--- src/rtl/pulse_stretcher_pkg.sv ---
// Shared definitions for the pulse stretcher: FSM state encoding and default timing.
package pulse_stretcher_pkg;

    typedef enum logic [1:0] {
        STATE_IDLE = 2'd0,
        STATE_HOLD = 2'd1,
        STATE_GAP  = 2'd2
    } state_t;

    localparam int DEFAULT_HOLD_CYCLES = 4;
    localparam int DEFAULT_GAP_CYCLES  = 2;

endpackage

--- src/rtl/pulse_stretcher_cycle_counter.sv ---
// Loadable down-counter that times the HOLD and GAP phases of the pulse stretcher.
module pulse_stretcher_cycle_counter #(
    parameter int CNT_W = 16
) (
    input  logic             clk,
    input  logic             rst,
    input  logic             load,
    input  logic [CNT_W-1:0] load_val,
    input  logic             en,
    output logic             zero
);

    logic [CNT_W-1:0] cnt_d;
    logic [CNT_W-1:0] cnt_q;

    // A load takes priority over a decrement issued in the same cycle.
    always_comb begin
        cnt_d = cnt_q;
        if (load) begin
            cnt_d = load_val;
        end else if (en) begin
            cnt_d = cnt_q - CNT_W'(1);
        end
    end

    always_ff @(posedge clk) begin
        if (!rst) begin
            cnt_q <= '0;
        end else begin
            cnt_q <= cnt_d;
        end
    end

    assign zero = (cnt_q == '0);

endmodule

--- src/rtl/pulse_stretcher.sv ---
// Stretches single-cycle event pulses into fixed-width levels separated by a low gap,
// queueing events that arrive while busy in a saturating pending counter.
module pulse_stretcher
    import pulse_stretcher_pkg::*;
#(
    parameter int HOLD_CYCLES = DEFAULT_HOLD_CYCLES,
    parameter int GAP_CYCLES  = DEFAULT_GAP_CYCLES,
    parameter int PEND_W      = 2,
    parameter int CNT_W       = 16
) (
    input  logic              clk,
    input  logic              rst,
    input  logic              p_in,
    input  logic              ovf_clr,
    output logic              l_out,
    output logic              busy,
    output logic [PEND_W-1:0] pend,
    output logic              ovf
);

    localparam logic [PEND_W-1:0] PEND_MAX  = '1;
    localparam logic [CNT_W-1:0]  HOLD_LOAD = CNT_W'(HOLD_CYCLES - 1);
    localparam logic [CNT_W-1:0]  GAP_LOAD  = CNT_W'(GAP_CYCLES - 1);

    state_t            state_d;
    state_t            state_q;
    logic [PEND_W-1:0] pend_d;
    logic [PEND_W-1:0] pend_q;
    logic              ovf_d;
    logic              ovf_q;

    logic              cnt_load;
    logic [CNT_W-1:0]  cnt_load_val;
    logic              cnt_en;
    logic              cnt_zero;
    logic              inc_req;
    logic              ovf_set;

    pulse_stretcher_cycle_counter #(
        .CNT_W (CNT_W)
    ) u_cycle_counter (
        .clk      (clk),
        .rst      (rst),
        .load     (cnt_load),
        .load_val (cnt_load_val),
        .en       (cnt_en),
        .zero     (cnt_zero)
    );

    always_comb begin
        state_d      = state_q;
        pend_d       = pend_q;
        ovf_d        = ovf_q;
        cnt_load     = 1'b0;
        cnt_load_val = HOLD_LOAD;
        cnt_en       = 1'b0;
        inc_req      = 1'b0;
        ovf_set      = 1'b0;

        case (state_q)
            STATE_IDLE: begin
                if (p_in) begin
                    state_d      = STATE_HOLD;
                    cnt_load     = 1'b1;
                    cnt_load_val = HOLD_LOAD;
                end
            end
            STATE_HOLD: begin
                inc_req = p_in;
                if (cnt_zero) begin
                    state_d      = STATE_GAP;
                    cnt_load     = 1'b1;
                    cnt_load_val = GAP_LOAD;
                end else begin
                    cnt_en = 1'b1;
                end
            end
            STATE_GAP: begin
                if (cnt_zero) begin
                    // Final gap cycle: a queued or fresh event restarts HOLD directly.
                    // A fresh event with something queued cancels that entry's dequeue.
                    if ((pend_q != '0) || p_in) begin
                        state_d      = STATE_HOLD;
                        cnt_load     = 1'b1;
                        cnt_load_val = HOLD_LOAD;
                    end else begin
                        state_d = STATE_IDLE;
                    end
                    if ((pend_q != '0) && !p_in) begin
                        pend_d = pend_q - PEND_W'(1);
                    end
                end else begin
                    cnt_en  = 1'b1;
                    inc_req = p_in;
                end
            end
            default: begin
                state_d = STATE_IDLE;
            end
        endcase

        if (inc_req) begin
            if (pend_q == PEND_MAX) begin
                ovf_set = 1'b1;
            end else begin
                pend_d = pend_q + PEND_W'(1);
            end
        end

        if (ovf_set) begin
            ovf_d = 1'b1;
        end else if (ovf_clr) begin
            ovf_d = 1'b0;
        end
    end

    always_ff @(posedge clk) begin
        if (!rst) begin
            state_q <= STATE_IDLE;
            pend_q  <= '0;
            ovf_q   <= 1'b0;
        end else begin
            state_q <= state_d;
            pend_q  <= pend_d;
            ovf_q   <= ovf_d;
        end
    end

    assign l_out = (state_q == STATE_HOLD);
    assign busy  = (state_q != STATE_IDLE);
    assign pend  = pend_q;
    assign ovf   = ovf_q;

endmodule

--- config.mk ---
export PLATFORM = asap7
export DESIGN_NAME = pulse_stretcher
export DESIGN_NICKNAME = d
export VERILOG_FILES = /design/src/rtl/pulse_stretcher_pkg.sv /design/src/rtl/pulse_stretcher_cycle_counter.sv /design/src/rtl/pulse_stretcher.sv
export SDC_FILE = /design/constraint.sdc
export NUM_CORES = 1
export LEC_CHECK = 0
export BUFFER_PORTS_ARGS = -buffer_cell BUFx4_ASAP7_75t_R
export CAP_MARGIN = 20
export CORE_MARGIN = 2
export CORE_UTILIZATION = 46
export CORNER = TC
export CTS_BUF_LIST = BUFx8_ASAP7_75t_R
export DETAILED_ROUTE_END_ITERATION = 8
export PLACE_DENSITY = 0.76
export SETUP_SLACK_MARGIN = 30.0
export SYNTH_ARGS = -nofsm -noshare
export SYNTH_HDL_FRONTEND = slang
export SYNTH_HIERARCHICAL = 1
export SYNTH_MINIMUM_KEEP_SIZE = 0
export SYNTH_SLANG_ARGS = --single-unit
export TNS_END_PERCENT = 10
--- constraint.sdc ---
# times in ps, capacitances in fF
create_clock -name clk -period 449 [get_ports clk]
set_input_delay 89.8 -clock clk [delete_from_list [all_inputs] [get_ports clk]]
set_output_delay 89.8 -clock clk [all_outputs]
set_load 5 [all_outputs]
--- asap7_excerpts/config.mk ---
# From asap7/config.mk (excerpt)
# A value set with ?= is a default, which the design's own settings replace.
export DONT_USE_CELLS          = *x1p*_ASAP7* *xp*_ASAP7*
export DONT_USE_CELLS          += SDF* ICG*
export IO_PLACER_H             ?= M4
export IO_PLACER_V             ?= M5
export PLACE_DENSITY ?= 0.60
export MIN_ROUTING_LAYER       ?= M2
export MIN_CLK_ROUTING_LAYER   ?= M4
export MAX_ROUTING_LAYER       ?= M7
--- asap7_excerpts/tech.lef ---
# From asap7/lef/asap7_tech_1x_201209.lef (excerpt)
LAYER M1
  TYPE ROUTING ;
  DIRECTION VERTICAL ;
  PITCH 0.036 ;
  WIDTH 0.018 ;
END M1
LAYER M2
  TYPE ROUTING ;
  DIRECTION HORIZONTAL ;
  WIDTH 0.018 ;
  PITCH 0.045 0.036 ;
END M2
LAYER M3
  TYPE ROUTING ;
  DIRECTION VERTICAL ;
  PITCH 0.036 ;
  WIDTH 0.018 ;
END M3
LAYER M4
  TYPE ROUTING ;
  DIRECTION HORIZONTAL ;
  PITCH 0.048 ;
  WIDTH 0.024 ;
END M4
LAYER M5
  TYPE ROUTING ;
  DIRECTION VERTICAL ;
  PITCH 0.048 ;
  WIDTH 0.024 ;
END M5
LAYER M6
  TYPE ROUTING ;
  DIRECTION HORIZONTAL ;
  PITCH 0.064 ;
  WIDTH 0.032 ;
END M6
LAYER M7
  TYPE ROUTING ;
  DIRECTION VERTICAL ;
  PITCH 0.064 ;
  WIDTH 0.032 ;
  TYPE ROUTING ;
  DIRECTION VERTICAL ;
END M7
# From asap7/lef/asap7sc7p5t_28_R_1x_220121a.lef (excerpt)
SITE asap7sc7p5t
  CLASS CORE ;
  SIZE 0.054 BY 0.270 ;
END asap7sc7p5t
--- asap7_excerpts/setRC.tcl ---
# From asap7/setRC.tcl (excerpt)
# kohm/um and fF/um, for estimates until the routed wires are extracted.
set_layer_rc -layer M2 -resistance 4.62311E-02 -capacitance 1.84542E-01
set_layer_rc -layer M3 -resistance 3.63251E-02 -capacitance 1.53955E-01
set_layer_rc -layer M4 -resistance 2.03083E-02 -capacitance 1.89434E-01
set_layer_rc -layer M5 -resistance 1.93005E-02 -capacitance 1.71593E-01
set_layer_rc -layer M6 -resistance 1.18619E-02 -capacitance 1.76146E-01
set_layer_rc -layer M7 -resistance 1.25311E-02 -capacitance 1.47030E-01
set_wire_rc -signal -resistance 3.23151E-02 -capacitance 1.73323E-01
set_wire_rc -clock -resistance 5.13971E-02 -capacitance 1.44549E-01
--- asap7_excerpts/cells.lib ---
/* An excerpt, not the whole library; the values are those that the flow read. It holds, for a
   selection of cell families, the type with the most instances after synthesis of the first run. It
   also covers part of the worst setup path after layout of the first run. Delay tables are given
   for some arcs of that path. Of an arc's conditions, only those that set its delay on the path are
   kept. Further tables are examples, with their first few index points only. All files have the
   units and conditions of the first. Other cells, attributes and tables are omitted. */
/* asap7/lib/NLDM/asap7sc7p5t_AO_RVT_TT_nldm_211120.lib.gz */
library (asap7sc7p5t_AO_RVT_TT_nldm_211120) {
  delay_model : table_lookup;
  capacitive_load_unit (1,ff);
  leakage_power_unit : "1pW";
  time_unit : "1ps";
  voltage_unit : "1V";
  nom_temperature : 25;
  nom_voltage : 0.7;
  operating_conditions (PVT_0P7V_25C) {
    process : 1;
    temperature : 25;
    voltage : 0.7;
  }
  lu_table_template (delay_template_7x7_x1) {
    variable_1 : input_net_transition;
    variable_2 : total_output_net_capacitance;
  }
  cell (AO21x1_ASAP7_75t_R) {
    area : 0.08748;
    leakage_power () {
      value : 121.333;
    }
    pin (Y) {
      direction : output;
      function : "(A1 * A2) + (B)";
    }
    pin (A1) {
      direction : input;
      capacitance : 0.556025;
      rise_capacitance : 0.556025;
      fall_capacitance : 0.547479;
    }
    pin (A2) {
      direction : input;
      capacitance : 0.57002;
      rise_capacitance : 0.57002;
      fall_capacitance : 0.56961;
    }
    pin (B) {
      direction : input;
      capacitance : 0.570737;
      rise_capacitance : 0.56451;
      fall_capacitance : 0.570737;
    }
  }
  cell (AO32x1_ASAP7_75t_R) {
    area : 0.11664;
    pin (Y) {
      direction : output;
      function : "(A1 * A2 * A3) + (B1 * B2)";
      timing () {
        related_pin : "B1";
        timing_sense : positive_unate;
        timing_type : combinational;
        when : "(A1 * A2 * !A3 * B2)";
        cell_fall (delay_template_7x7_x1) {
          index_1 ("5, 10, 20, 40, 80, 160, 320");
          index_2 ("0.72, 1.44, 2.88, 5.76, 11.52, 23.04, 46.08");
          values ( \
            "28.1341, 31.5512, 37.2721, 47.3542, 66.3508, 103.86, 178.565", \
            "29.5465, 33.0748, 38.6973, 48.7076, 67.7304, 105.217, 179.944", \
            "32.463, 35.9005, 41.6236, 51.7072, 70.7364, 108.23, 182.956", \
            "38.9899, 42.4135, 48.0494, 58.1368, 77.1739, 114.661, 189.391", \
            "48.9623, 52.5583, 58.47, 68.7545, 87.906, 125.388, 200.053", \
            "62.83, 66.6937, 72.8497, 83.2436, 102.449, 140.196, 214.97", \
            "81.551, 85.9403, 92.5826, 103.306, 122.666, 160.253, 235.285" \
          );
        }
      }
    }
    pin (A1) {
      direction : input;
      capacitance : 0.502399;
      rise_capacitance : 0.498511;
      fall_capacitance : 0.502399;
    }
    pin (A2) {
      direction : input;
      capacitance : 0.416872;
      rise_capacitance : 0.416872;
      fall_capacitance : 0.413182;
    }
    pin (A3) {
      direction : input;
      capacitance : 0.465327;
      rise_capacitance : 0.465327;
      fall_capacitance : 0.461051;
    }
    pin (B1) {
      direction : input;
      capacitance : 0.443051;
      rise_capacitance : 0.443051;
      fall_capacitance : 0.443037;
    }
    pin (B2) {
      direction : input;
      capacitance : 0.401133;
      rise_capacitance : 0.401133;
      fall_capacitance : 0.395474;
    }
  }
}
/* asap7/lib/NLDM/asap7sc7p5t_INVBUF_RVT_TT_nldm_220122.lib.gz */
library (asap7sc7p5t_INVBUF_RVT_TT_nldm_211120) {
  cell (INVx1_ASAP7_75t_R) {
    area : 0.04374;
    leakage_power () {
      value : 51.1588;
    }
    pin (Y) {
      direction : output;
      function : "!A";
    }
    pin (A) {
      direction : input;
      capacitance : 0.619928;
      rise_capacitance : 0.619928;
      fall_capacitance : 0.619647;
    }
  }
}
/* asap7/lib/NLDM/asap7sc7p5t_SEQ_RVT_TT_nldm_220123.lib */
library (asap7sc7p5t_SEQ_RVT_TT_nldm_220123) {
  power_lut_template (passive_power_template_7x1) {
    variable_1 : input_transition_time;
  }
  cell (DFFHQNx1_ASAP7_75t_R) {
    area : 0.2916;
    leakage_power () {
      value : 229.737;
    }
    pin (QN) {
      direction : output;
      function : "IQN";
    }
    pin (CLK) {
      direction : input;
      capacitance : 0.474736;
      rise_capacitance : 0.474467;
      fall_capacitance : 0.474736;
      internal_power () {
        when : "(!D * !QN)";
        fall_power (passive_power_template_7x1) {
          index_1 ("5, 10, 20");
          values ( \
            "0.573837, 0.570405, 0.564506" \
          );
        }
      }
    }
    pin (D) {
      direction : input;
      capacitance : 0.558822;
      rise_capacitance : 0.558822;
      fall_capacitance : 0.555706;
    }
    ff (IQN,IQNN) {
      clocked_on : "CLK";
      next_state : "!D";
    }
  }
}
/* asap7/lib/NLDM/asap7sc7p5t_SIMPLE_RVT_TT_nldm_211120.lib.gz */
library (asap7sc7p5t_SIMPLE_RVT_TT_nldm_211120) {
  lu_table_template (delay_template_7x7_x1) {
    variable_1 : input_net_transition;
    variable_2 : total_output_net_capacitance;
  }
  power_lut_template (power_template_7x7_x1) {
    variable_1 : input_transition_time;
    variable_2 : total_output_net_capacitance;
  }
  cell (AND2x2_ASAP7_75t_R) {
    area : 0.08748;
    leakage_power () {
      value : 149.786;
    }
    pin (Y) {
      direction : output;
      function : "(A * B)";
      internal_power () {
        related_pin : "B";
        rise_power (power_template_7x7_x1) {
          index_1 ("5, 10, 20");
          index_2 ("1.44, 2.88");
          values ( \
            "0.175097, 0.183024", \
            "0.171715, 0.179555", \
            "0.165623, 0.170173" \
          );
        }
      }
    }
    pin (A) {
      direction : input;
      capacitance : 0.483326;
      rise_capacitance : 0.483326;
      fall_capacitance : 0.470103;
    }
    pin (B) {
      direction : input;
      capacitance : 0.526322;
      rise_capacitance : 0.526025;
      fall_capacitance : 0.526322;
    }
  }
  cell (AND5x1_ASAP7_75t_R) {
    area : 0.11664;
    pin (Y) {
      direction : output;
      function : "(A * B * C * D * E)";
      timing () {
        related_pin : "E";
        timing_sense : positive_unate;
        timing_type : combinational;
        cell_rise (delay_template_7x7_x1) {
          index_1 ("5, 10, 20, 40, 80, 160, 320");
          index_2 ("5.76, 11.52, 23.04, 46.08, 92.16, 184.32, 368.64");
          values ( \
            "60.6385, 84.1885, 129.857, 220.712, 402.285, 765.358, 1491.16", \
            "61.6169, 85.1596, 130.832, 221.673, 403.258, 766.331, 1492.13", \
            "63.2084, 86.7433, 132.407, 223.264, 404.848, 767.922, 1493.72", \
            "65.7611, 89.3145, 134.986, 225.854, 407.423, 770.498, 1496.3", \
            "69.8445, 93.4479, 139.169, 230.035, 411.609, 774.541, 1500.48", \
            "75.2529, 99.0913, 145.077, 236.026, 417.502, 780.467, 1506.36", \
            "82.703, 106.835, 152.879, 243.945, 425.784, 788.803, 1514.52" \
          );
        }
      }
    }
    pin (A) {
      direction : input;
      capacitance : 0.515454;
      rise_capacitance : 0.513543;
      fall_capacitance : 0.515454;
    }
    pin (B) {
      direction : input;
      capacitance : 0.467662;
      rise_capacitance : 0.467662;
      fall_capacitance : 0.45698;
    }
    pin (C) {
      direction : input;
      capacitance : 0.466734;
      rise_capacitance : 0.466734;
      fall_capacitance : 0.454886;
    }
    pin (D) {
      direction : input;
      capacitance : 0.468173;
      rise_capacitance : 0.468173;
      fall_capacitance : 0.455267;
    }
    pin (E) {
      direction : input;
      capacitance : 0.505024;
      rise_capacitance : 0.505024;
      fall_capacitance : 0.491115;
    }
  }
}
== Word level (Yosys, flattened, before mapping) ==
Index checks and enable logic that the tools add are counted.
Word-level totals
  flip-flop bits (word level): 21
  output and inout port bits: 5
  logic and storage cells: 51
Cells by class
  add/subtract/negate cells: 3
  equality and inequality tests: 6
  muxes and demuxes: 27
  reductions and logical operators: 11
Operators with widths (count)
  $mux W16: 2
  $mux W2: 10
  $logic_not A16 Y1: 1
  $sub A16 B1 Y16 const B: 1
  $mux W1: 12
  $reduce_bool A2 Y1: 4
  $pmux W2 S3: 1
  $eq A2 B2 Y1 const B: 2
  $ne A2 B2 Y1 const B: 2
  $pmux W1 S3: 1
  $reduce_and A3 Y1: 1
  $add A2 B1 Y2 const B: 1
  $eq A2 B1 Y1 const B: 1
  $logic_not A2 Y1: 1
  $ne A2 B1 Y1 const B: 1
  $pmux W1 S2: 1
  $reduce_or A2 Y1: 1
  $sub A2 B1 Y2 const B: 1
  $logic_and A1 B1 Y1: 1
  $logic_not A1 Y1: 1
  $logic_or A1 B1 Y1: 1

== Logic depth before layout (Yosys ltp) ==
Gate-level depths: netlist of the first run.
  depth in word-level cells: 7
  mapped depth: 11
  mapped depth without buffers: 10

== Modules after synthesis ==
The synthesis of the first run kept the hierarchy.
By module, submodules not included
  pulse_stretcher_cycle_counter: times used 1, cells an instance 115, area an instance 14.828 um2, sequential area each 4.666 um2
  pulse_stretcher: times used 1, cells an instance 46, area an instance 5.497 um2, sequential area each 1.458 um2

== Least setup slack after synthesis of the first run ==
OpenSTA, ideal clock, no wires.
  path type: reg2reg
  from: register u_cycle_counter.cnt_q[8]
  to: register u_cycle_counter.cnt_q[13]
  library setup time: 6.5 ps
  data arrival time: 396.5 ps
  setup slack: 46.0 ps
  stages on the path, launching flop included: 12
  buffers on the path: 2
  clock period less this slack: 403.0 ps
  cell sequence: DFFHQNx1 AND3x1 AND5x1 AND5x1 BUFx4f AND2x2 AO21x1 AO32x1 INVx1 BUFx2 AND2x2 AO32x2
On the way
  cells in the longest elaborated chain, start to end: 4
  elaborated cells on any way between the ends: 10
  those cells by class: add/sub (1); mux (7); reduce/logical (2)
Ends and longest elaborated chain
  start: declaration: RTL line pulse_stretcher_cycle_counter.sv:14  | logic [CNT_W-1:0] cnt_q;
  start signal: assignment: RTL line pulse_stretcher_cycle_counter.sv:30  | cnt_q <= cnt_d;
  $logic_not A16 Y1 (*): RTL line pulse_stretcher_cycle_counter.sv:34  | assign zero = (cnt_q == '0);
  named net cnt_zero: RTL line pulse_stretcher.sv:35  | logic cnt_zero;
  $mux W1, on equally long branches: RTL line pulse_stretcher.sv:79, pulse_stretcher.sv:70
  $pmux W1 S3 (*): RTL line pulse_stretcher.sv:60  | case (state_q)
  named net cnt_load: RTL line pulse_stretcher.sv:32  | logic cnt_load;
  $mux W16 / $reduce_bool A2 Y1 (equally long branches)
The timed path passes the listed nets; every way through them passes the cells marked *. The select of a mux whose other input is x is not followed.
A chain may end at the register's enable or synchronous reset.

== Worst setup path after layout of the first run ==
  from: register u_cycle_counter.cnt_q[9]
  to: register u_cycle_counter.cnt_q[15]
Same word-level chain as after synthesis.

== The excerpt's cells in the synthesized netlist of the first run ==
Cells by type
  DFFHQNx1: count 21, total area 6.124 um2
  AND2x2: count 14, total area 1.225 um2
  AO21x1: count 13, total area 1.137 um2
  AND5x1: count 10, total area 1.166 um2
  INVx1: count 10, total area 0.437 um2
  AO32x1: count 4, total area 0.467 um2
  other types (27): count 89, total area 9.769 um2
  all cells: count 161, total area 20.325 um2

== Cell delays on the worst setup path of the routed design of the first run ==
Loads are pin plus wire capacitance. Wire resistance can move a delay away from a plain table lookup.
Launch
  path type: reg2reg
  clock arrival at the launching flip-flop: 45.6 ps
Arcs
  DFFHQNx1: pins CLK -> QN, transitions rise -> rise, wire delay to the input 0.0 ps, input transition 16.4 ps, fanout 5, output load 3.34 fF, arc delay 65.5 ps, arrival at the output 111.1 ps
  AND3x1: pins B -> Y, transitions rise -> rise, wire delay to the input 0.2 ps, input transition 41.6 ps, fanout 3, output load 1.87 fF, arc delay 36.2 ps, arrival at the output 147.5 ps
  AND5x1: pins E -> Y, transitions rise -> rise, wire delay to the input 0.1 ps, input transition 23.3 ps, fanout 1, output load 0.67 fF, arc delay 42.8 ps, arrival at the output 190.5 ps
  AND5x1: pins E -> Y, transitions rise -> rise, wire delay to the input 0.1 ps, input transition 16.6 ps, fanout 2, output load 1.29 fF, arc delay 44.4 ps, arrival at the output 235.0 ps
  AND2x2: pins B -> Y, transitions rise -> rise, wire delay to the input 0.1 ps, input transition 21.4 ps, fanout 2, output load 1.87 fF, arc delay 25.5 ps, arrival at the output 260.5 ps
  AO21x1: pins B -> Y, transitions rise -> rise, wire delay to the input 0.2 ps, input transition 13.9 ps, fanout 1, output load 0.63 fF, arc delay 16.2 ps, arrival at the output 276.9 ps
  AO32x2: pins B1 -> Y, transitions rise -> rise, wire delay to the input 0.1 ps, input transition 11.5 ps, fanout 10, output load 7.80 fF, arc delay 45.6 ps, arrival at the output 322.5 ps
  BUFx6f: pins A -> Y, transitions rise -> rise, wire delay to the input 1.7 ps, input transition 45.8 ps, fanout 14, output load 10.15 fF, arc delay 30.9 ps, arrival at the output 355.2 ps
  OR3x1: pins B -> Y, transitions rise -> rise, wire delay to the input 1.0 ps, input transition 21.4 ps, fanout 1, output load 0.78 fF, arc delay 19.1 ps, arrival at the output 375.3 ps
  INVx1: pins A -> Y, transitions rise -> fall, wire delay to the input 0.1 ps, input transition 12.2 ps, fanout 1, output load 0.63 fF, arc delay 7.9 ps, arrival at the output 383.3 ps
  AO21x1: pins B -> Y, transitions fall -> fall, wire delay to the input 0.0 ps, input transition 7.7 ps, fanout 1, output load 0.55 fF, arc delay 20.7 ps, arrival at the output 404.1 ps
  AO32x1: pins B1 -> Y, transitions fall -> fall, wire delay to the input 0.0 ps, input transition 8.7 ps, fanout 1, output load 0.73 fF, arc delay 29.2 ps, arrival at the output 433.3 ps
End of the path
  data arrival time: 433.4 ps
  data required time: 490.2 ps
  setup slack: 56.9 ps

==> flow_summary_export.csv, run 1 <==
group,metric,value,unit
clocking,cts_sinks,21,
clocking,root_buffer,"BUFx8",
detailed_routing,ant_nets,0,
die,num_io_pins,9,
synthesis,syn_avg_cell_area,0.1262,sq um
sta,slew_headroom,67.21,%
detailed_routing,wire_per_inst,1.588,microns
detailed_routing,dr.pass1.iters,3,
die,start_util,47.61,%
hold_path,hold_class,"reg2reg",
detailed_routing,drt-initial-drc-count,43,
layout,drive_gt1_share,33.33,%
die,die_y,10.65,microns
setup_path,end_kind,"register",
layout,instances_no_fill,228,
sta,setup_viol,0,
die,die_area,113.4,sq um
layout,antenna_cells,0,
power,cellLeakagePower,19.58,nW
detailed_routing,wl_m3,194,microns
sta,worstMarginPinSlew,104.9,ps
setup_path,crit_type,"reg2reg",
hold_path,min_from,"ovf",
global_routing,track_usage,4.151,%
global_routing,grt_pass1_wl,609,microns
detailed_routing,wl_m2,132,microns
global_routing,grt_pass1_vias,1368,
detailed_routing,drcViolationCount,0,
global_routing,grt-ovfl-total,0,
place,place_congestion,0.4954,
global_routing,grt_max_degree,29,
clocking,cts.hold.buffers_added,0,
setup_path,crit-reg2reg-launch,"u_cycle_counter/cnt_q[9]",
place,dp_slack,27.08,ps
setup_path,worst_path_largest_cell_delay,66,ps
clocking,htree_levels,1,
setup_path,cpMaxStageDelayCell,"DFFHQNx1",
sta,fin_crit_sh,87.33,%
sta,rsz0062_at_grt,"no",
sta,setup_ws,56.88,ps
synthesis,synth_seq_cells,21,
synthesis,ys_seq_area_share,30.13,%
synthesis,ys_warn_count,33,
clocking,clk_pin_slew,16,ps
sta,fin_crit,392.1,ps
setup_path,cp_max_fo,14,
sta,fmax,2550,MHz
synthesis,synth_cell_types,33,
detailed_routing,vias,1484,
layout,utilization,54.17,%
setup_path,crit_chain,"AND3x1, AND5x1, AND5x1, AND2x2, AO21x1, AO32x2, BUFx6f, OR3x1, INVx1, AO21x1, AO32x1",
layout,nets,185,
setup_path,arrival,433,ps
setup_path,crit_required,490,ps
die,die_w,10.65,microns
layout,fillers,230,
sta,finalHoldWorstSlack,76.27,ps
sta,finalMaxSlewViolations,0,
clocking,clk_latency,45,ps
clocking,cts_tree,"done",
place,dp.cells,224,
place,dpl_cell_area,22.53,sq um
detailed_routing,m4_length,24,microns
power,total_power,228.3,uW
flow_run,cap_violations,0,
setup_path,startpoint_type,"register",
clocking,numCtsBuffers,3,
sta,fin_tns_setup,0,ps
detailed_routing,wirelength,362,microns
sta,hold_viol,0,
layout,layout_commonest_cell,"DFFHQNx1",
layout,fin_area,23.12,sq um
die,core-area,42.69,sq um
power,irDropWorstVdd,1.992,mV
synthesis,synth_area,20.33,sq um
synthesis,async_flop_share,0,%
die,fp-row-count,24,
synthesis,ys.flop_type,"DFFHQNx1",
detailed_routing,viasPerCell,6.509,
clocking,cts.path.max_buffers,2,
layout,synthToLayoutAreaGrowth,13.77,%
power,p_per_area,9871,nW/um^2
setup_path,crit_start,"u_cycle_counter/cnt_q[9]",
layout,final_cell_mix,"DFFHQNx1 (21), AND2x2 (14), TIELOx1 (14)",
setup_path,crit_family,"simple AND/OR/NAND/NOR gates",
synthesis,synthCells,161,
place,port_buffers,8,
sta,fin_skew,1.888,ps
run_status,status,"finished, final reports clean",
setup_path,crit_buf_inv,2,
place,detailed_place_hpwl,260.8,microns
worst min-delay path, stage by stage (launching register included):
cell,delay (ps)
DFFHQNx1,54
NOR2x1,14
OA21x2,22
layer usage:
layer / global-route usage [%] / vias up / share of wire [%]
M1: - / 601 / -
M2: 8.591 / 801 / 36
M3: 8.772 / 72 / 54
M4: 1.074 / 10 / 6.6
M5: 1.548 / 0 / 3.0
M6: 0 / 0 / 0
M7: 0 / - / 0
state kept, by name, indices dropped and copies added, names as in the netlist:
register               flops
state_q                    2
pend                       2
ovf                        1
u_cycle_counter/cnt_q     16
power by group:
group | leakage (nW) | internal (mW) | total (mW) | switching [mW]
Combinational | 14.1 | 0.0527 | 0.101 | 0.0484
Sequential | 4.72 | 0.0726 | 0.0854 | 0.0128
Clock | 0.742 | 0.0232 | 0.0418 | 0.0185
area by class of cell:
class	instances	area [sq um]	share of cell area [%]
inverters	11	0.5395	2.333
well taps	48	1.400	6.053
multi-input cells	117	12.61	54.54
repair buffers	12	1.225	5.296
clock inverters	1	0.04374	0.1892
clock buffers	3	0.5249	2.270
tie cells	15	0.6561	2.837
flip-flops and latches	21	6.124	26.48
final timing paths:
check                                            endpoint  slack, ps  cells after the start
worst min-delay path                                  ovf         76                      2
worst max-delay path            u_cycle_counter/cnt_q[15]         57                     11
worst min register to register                        ovf         76                      2
worst max register to register  u_cycle_counter/cnt_q[15]         57                     11
Yosys cell counts (4+ instances only):
cell	instances	area share, %
AND3x1	12	5.2
AOI21x1	5	2.9
AO32x1	4	2.3
INVx1	10	2.2
OA211x2	6	3.4
AND2x2	14	6.0
DFFHQNx1	21	30
AO21x1	13	5.6
NAND2x1	7	3.0
AND5x1	10	5.7
OR3x1	7	3.0
XNOR2x2	6	4.7
NOR2x1	7	3.0
BUFx2	6	2.2
cells by family (layout without fill, tap and decap cells):
logic type      Yosys count  after routing  share of synthesized area (%)
other cells               2             15                         0.4304
compound gates           38             38                          20.37
flops                    21             21                          30.13
xor+xnor                  9              9                          7.317
buf+inv                  21             27                          7.461
simple gates             70             70                          34.29
timing repair:
item / 4_1_cts / 5_1_grt
setup buffers: 0 / 0
endpoints found under the setup margin: 2 / 2
resized for setup: 1 / 1
Power figures use the tool's default switching activity.
==> run 2, diff against run 1 <==
--- a/config.mk
+++ b/config.mk
@@ -7,11 +7,13 @@
 export LEC_CHECK = 0
 export BUFFER_PORTS_ARGS = -buffer_cell BUFx4_ASAP7_75t_R
 export CAP_MARGIN = 20
+export CORE_ASPECT_RATIO = 0.5
 export CORE_MARGIN = 2
 export CORE_UTILIZATION = 46
 export CORNER = TC
 export CTS_BUF_LIST = BUFx8_ASAP7_75t_R
 export DETAILED_ROUTE_END_ITERATION = 8
+export HOLD_SLACK_MARGIN = 15.0
 export PLACE_DENSITY = 0.76
 export SETUP_SLACK_MARGIN = 30.0
 export SYNTH_ARGS = -nofsm -noshare
==> flow_summary_export.csv, run 2 (synthesis results as in run 1) <==
group,metric,value,unit
run_status,status,"finished, final reports clean",
detailed_routing,viasPerCell,6.934,
layout,synthToLayoutAreaGrowth,10.61,%
sta,fin_tns_setup,0,ps
die,num_io_pins,9,
place,port_buffers,8,
sta,rsz0062_at_grt,"no",
detailed_routing,wirelength,340,microns
die,start_util,50.36,%
global_routing,grt_pass1_wl,572,microns
detailed_routing,m4_length,22,microns
power,p_per_area,9997,nW/um^2
sta,fin_crit,408.5,ps
layout,antenna_cells,0,
setup_path,rrSetupSlack,41,ps
setup_path,r2r_cells,10,
clocking,htree_levels,1,
clocking,post_cts_resized,0,
layout,layout_commonest_cell,"DFFHQNx1",
sta,fin_crit_sh,90.97,%
hold_path,hold_class,"reg2reg",
setup_path,timing.critical_path.to,"u_cycle_counter/cnt_q[9]",
place,place_congestion,0.5521,
flow_run,cap_violations,0,
detailed_routing,drcViolationCount,0,
power,irDropWorstVdd,2.554,mV
die,fp-row-count,16,
setup_path,crit-reg2reg-launch,"u_cycle_counter/cnt_q[9]",
sta,hold_viol,0,
die,die_area,116.6,sq um
setup_path,crit_required,491,ps
clocking,root_buffer,"BUFx8",
sta,setup_viol,0,
detailed_routing,drt-initial-drc-count,44,
clocking,clk_latency,45,ps
detailed_routing,top_layer_used,"M5",
clocking,cts_tree,"done",
layout,utilization,55.71,%
detailed_routing,wire_per_inst,1.611,microns
clocking,cts_sinks,21,
layout,fillers,224,
detailed_routing,wl_m3,154,microns
layout,nets,184,
setup_path,end_kind,"register",
setup_path,cp_max_fo,13,
layout,largest-register,"u_cycle_counter/cnt_q",
detailed_routing,wl_m2,155,microns
setup_path,crit_type,"reg2reg",
global_routing,grt_max_degree,29,
sta,fin_skew,1.699,ps
die,die_w,13.40,microns
layout,final_cell_mix,"DFFHQNx1 (21), AND2x2 (14), TIELOx1 (14)",
global_routing,grt-ovfl-total,0,
die,core-area,40.36,sq um
sta,worstMarginPinSlew,109.7,ps
clocking,clk_pin_slew,15,ps
clocking,cts.path.max_buffers,2,
global_routing,grt_pass1_vias,1234,
clocking,cts.hold.buffers_added,0,
setup_path,arrival,451,ps
clocking,numCtsBuffers,3,
detailed_routing,dr.pass1.iters,3,
sta,fmax,2448,MHz
global_routing,track_usage,3.618,%
setup_path,startpoint_type,"register",
clocking,cts_setup_buffers,0,
power,cellLeakagePower,19.26,nW
detailed_routing,ant_nets,0,
sta,slew_headroom,65.73,%
layout,largest_reg_flops,16,
detailed_routing,vias,1463,
setup_path,r2r_end,"u_cycle_counter/cnt_q[9]",
die,die_y,8.700,microns
layout,drive_gt1_share,31.84,%
place,detailed_place_hpwl,243,microns
setup_path,crit_start,"u_cycle_counter/cnt_q[9]",
sta,finalMaxSlewViolations,0,
-- run 2: layout make-up --
class / count / area [sq um] / share of cell area [%]
timing repair buffer: 11 / 1.079 / 4.799
multi-input combinational: 117 / 12.60 / 56.03
sequential: 21 / 6.124 / 27.24
inverter: 11 / 0.5249 / 2.335
tap: 32 / 0.9331 / 4.150
clock buffer: 3 / 0.5249 / 2.335
tie: 15 / 0.6561 / 2.918
clock inverter: 1 / 0.04374 / 0.1946
-- run 2: metrics by stage --
step	std cells	hold WS, ps	setup WS (ps)	instance area (sq um)	power [mW]
4_1_cts	211	76.17	45.04	22.48	0.2248
3_5_place_dp	207	75.17	46.90	21.91	0.1848
5_1_grt	211	78.89	33.62	22.48	0.2318
2_1_floorplan	174	73.32	45.97	20.89	0.1771
6_report	211	75.70	40.53	22.48	0.2248
3_3_place_gp	207	75.33	53.96	21.91	0.1843
-- run 2: worst max-delay path: stages, from the launching register on --
cell      delay [ps]
DFFHQNx1          65
AND3x1            36
AND5x1            43
AND5x1            45
AND2x2            25
AO21x1            16
AO32x1            42
INVx1             46
AND3x1            32
AO32x1            31
OA21x2            24
-- run 2: worst min path at each step --
stage / from / endpoint / slack, ps / depth (start not counted)
floorplan: ovf / ovf / 73 / 2
global placement: ovf / ovf / 75 / 2
detailed placement: ovf / ovf / 75 / 2
CTS: ovf / ovf / 76 / 2
global route: ovf / ovf / 79 / 2
finish: ovf / ovf / 76 / 2
-- run 2: power breakdown --
part	internal (mW)	switching [mW]	leakage, nW	total [mW]
registers	0.0727	0.0136	4.72	0.0863
logic	0.0512	0.0465	13.8	0.0977
clock network	0.0232	0.0176	0.742	0.0408
total	0.147	0.0777	19.3	0.225
-- run 2: metal layers --
metal / track usage (%) / vias to the layer above
M4: 1.187 / 5
M3: 6.311 / 68
M5: 1.057 / 0
M7: 0 / -
M6: 0 / 0
M2: 9.067 / 788
M1: - / 602
==> run 3, diff against run 2 <==
--- a/config.mk
+++ b/config.mk
@@ -15,7 +15,7 @@
 export DETAILED_ROUTE_END_ITERATION = 8
 export HOLD_SLACK_MARGIN = 15.0
 export PLACE_DENSITY = 0.76
-export SETUP_SLACK_MARGIN = 30.0
+export SETUP_SLACK_MARGIN = 15.0
 export SYNTH_ARGS = -nofsm -noshare
 export SYNTH_HDL_FRONTEND = slang
 export SYNTH_HIERARCHICAL = 1
==> constraint.sdc (replaced) <==
# times in ps, capacitances in fF
create_clock -name clk -period 380 [get_ports clk]
set_input_delay 76 -clock clk [delete_from_list [all_inputs] [get_ports clk]]
set_output_delay 76 -clock clk [all_outputs]
set_load 5 [all_outputs]
==> flow_summary_export.csv, run 3 (synthesis results as in run 1) <==
group,metric,value,unit
setup_path,crit_required,423,ps
sta,finalMaxSlewViolations,0,
hold_path,hold_class,"in2reg",
setup_path,rrSetupSlack,19,ps
die,num_io_pins,9,
clocking,cts_setup_buffers,0,
global_routing,grt_busiest_layer,"M2",
layout,fillers,216,
setup_path,startpoint_type,"register",
global_routing,grt_max_degree,29,
layout,fin_area,23.31,sq um
die,die_area,116.6,sq um
flow_run,cap_violations,0,
clocking,cts.path.max_buffers,2,
layout,instances_no_fill,218,
layout,antenna_cells,0,
die,die_w,13.40,microns
setup_path,crit_type,"reg2reg",
layout,nets,191,
place,dp_slack,2.027,ps
layout,layout_commonest_cell,"DFFHQNx1",
run_status,status,"finished, final reports clean",
setup_path,end_kind,"register",
detailed_routing,viasPerCell,6.784,
detailed_routing,drt-initial-drc-count,59,
detailed_routing,dr.pass1.iters,4,
global_routing,track_usage,3.681,%
global_routing,grtUsagem2,8.502,%
sta,fmax,2767,MHz
detailed_routing,wire_per_inst,1.573,microns
detailed_routing,vias,1479,
sta,fin_tns_setup,0,ps
die,fp-row-count,16,
hold_path,hold_depth,3,
layout,synthToLayoutAreaGrowth,14.70,%
sta,fin_crit,361.4,ps
die,die_y,8.700,microns
clocking,numCtsBuffers,3,
setup_path,crit-reg2reg-launch,"u_cycle_counter/cnt_q[10]",
place,detailed_place_hpwl,246,microns
global_routing,grt-ovfl-total,0,
detailed_routing,wirelength,343,microns
die,start_util,50.36,%
clocking,cts_sinks,21,
setup_path,r2r_end,"u_cycle_counter/cnt_q[9]",
clocking,clk_latency,45,ps
place,dp.cells,214,
place,place_congestion,0.5587,
global_routing,grt_pass1_vias,1291,
sta,worstMarginPinSlew,86.65,ps
sta,finalHoldWorstSlack,67.03,ps
power,p_per_area,11830,nW/um^2
sta,hold_viol,0,
detailed_routing,ant_nets,0,
layout,final_cell_mix,"DFFHQNx1 (21), TIELOx1 (14), AO21x1 (13)",
power,irDropWorstVdd,2.979,mV
sta,slew_headroom,72.92,%
sta,fin_skew,1.799,ps
layout,largest-register,"u_cycle_counter/cnt_q",
setup_path,arrival,404,ps
global_routing,grtUsagem3,6.860,%
hold_path,min_from,"ovf_clr",
place,port_buffers,8,
sta,rsz0062_at_grt,"yes",
power,cellLeakagePower,20.61,nW
sta,setup_viol,0,
sta,setup_ws,18.63,ps
hold_path,hold_end,"ovf",
clocking,root_buffer,"BUFx8",
setup_path,cp_max_fo,13,
sta,fin_crit_sh,95.10,%
clocking,clk_pin_slew,16,ps
clocking,htree_levels,1,
layout,drive_gt1_share,36.02,%
detailed_routing,drcViolationCount,0,
global_routing,m4_usage,1.187,%
setup_path,r2r_cells,10,
global_routing,grt_pass1_wl,567,microns
die,core-area,40.36,sq um
place,dpl_cell_area,22.66,sq um
clocking,cts_tree,"done",
layout,largest_reg_flops,16,
## run 3: per-stage QoR
stage          util, %  power (mW)
3_5_place_dp     56.14      0.2272
2_1_floorplan        -      0.2121
4_1_cts          57.62      0.2751
3_3_place_gp     56.14      0.2268
5_1_grt          57.77      0.2841
6_report         57.77      0.2758
## run 3: timing repair
item,in CTS,in global routing
cloned,0,0
setup endpoints to repair,10,12
hold endpoints to repair,0,0
hold buffers,0,0
pin swaps,0,0
gates resized for setup,2,1
## run 3: final cells by class
class | count | area, sq um | share of cell area [%]
inverter | 11 | 0.5540 | 2.376
tie | 15 | 0.6561 | 2.814
multi-input combinational | 117 | 12.79 | 54.85
clock inverter | 1 | 0.04374 | 0.1876
timing repair buffer | 18 | 1.691 | 7.255
clock buffer | 3 | 0.5249 | 2.251
tap | 32 | 0.9331 | 4.003
sequential | 21 | 6.124 | 26.27
## run 3: worst max-delay path by stage
stage / from / end / slack (ps) / depth (start not counted)
final: u_cycle_counter/cnt_q[10] / u_cycle_counter/cnt_q[9] / 19 / 10
after global placement: u_cycle_counter/cnt_q[10] / u_cycle_counter/cnt_q[9] / 7 / 10
after floorplan: u_cycle_counter/cnt_q[8] / u_cycle_counter/cnt_q[9] / 10 / 11
after global routing: u_cycle_counter/cnt_q[10] / u_cycle_counter/cnt_q[9] / 9 / 10
after detailed placement: u_cycle_counter/cnt_q[10] / u_cycle_counter/cnt_q[9] / 2 / 10
after CTS: u_cycle_counter/cnt_q[10] / u_cycle_counter/cnt_q[2] / 12 / 9
## run 3: metal layers
metal  wire (microns)  up-vias
M1                  -      617
M6                  0        0
M3                157       73
M5                  8        0
M7                  0        -
M2                150      783
M4                 27        6
## run 3: report_power, final
part	leakage [nW]	total [mW]	internal, mW	switching [mW]
clock	0.742	0.0487	0.0274	0.0213
sequential	4.72	0.0981	0.0858	0.0124
combinational	15.1	0.129	0.0680	0.0610
total	20.6	0.276	0.181	0.0947
## run 3: worst max-delay path: stages (launching register included)
cell and delay [ps]:
DFFHQNx1 62, AND3x1 36, AND5x1 38, AND5x1 41, AND2x4 22, AO21x1 14, AO32x2 43, INVx3 24
AND3x1 23, AO32x1 30, OA21x2 24
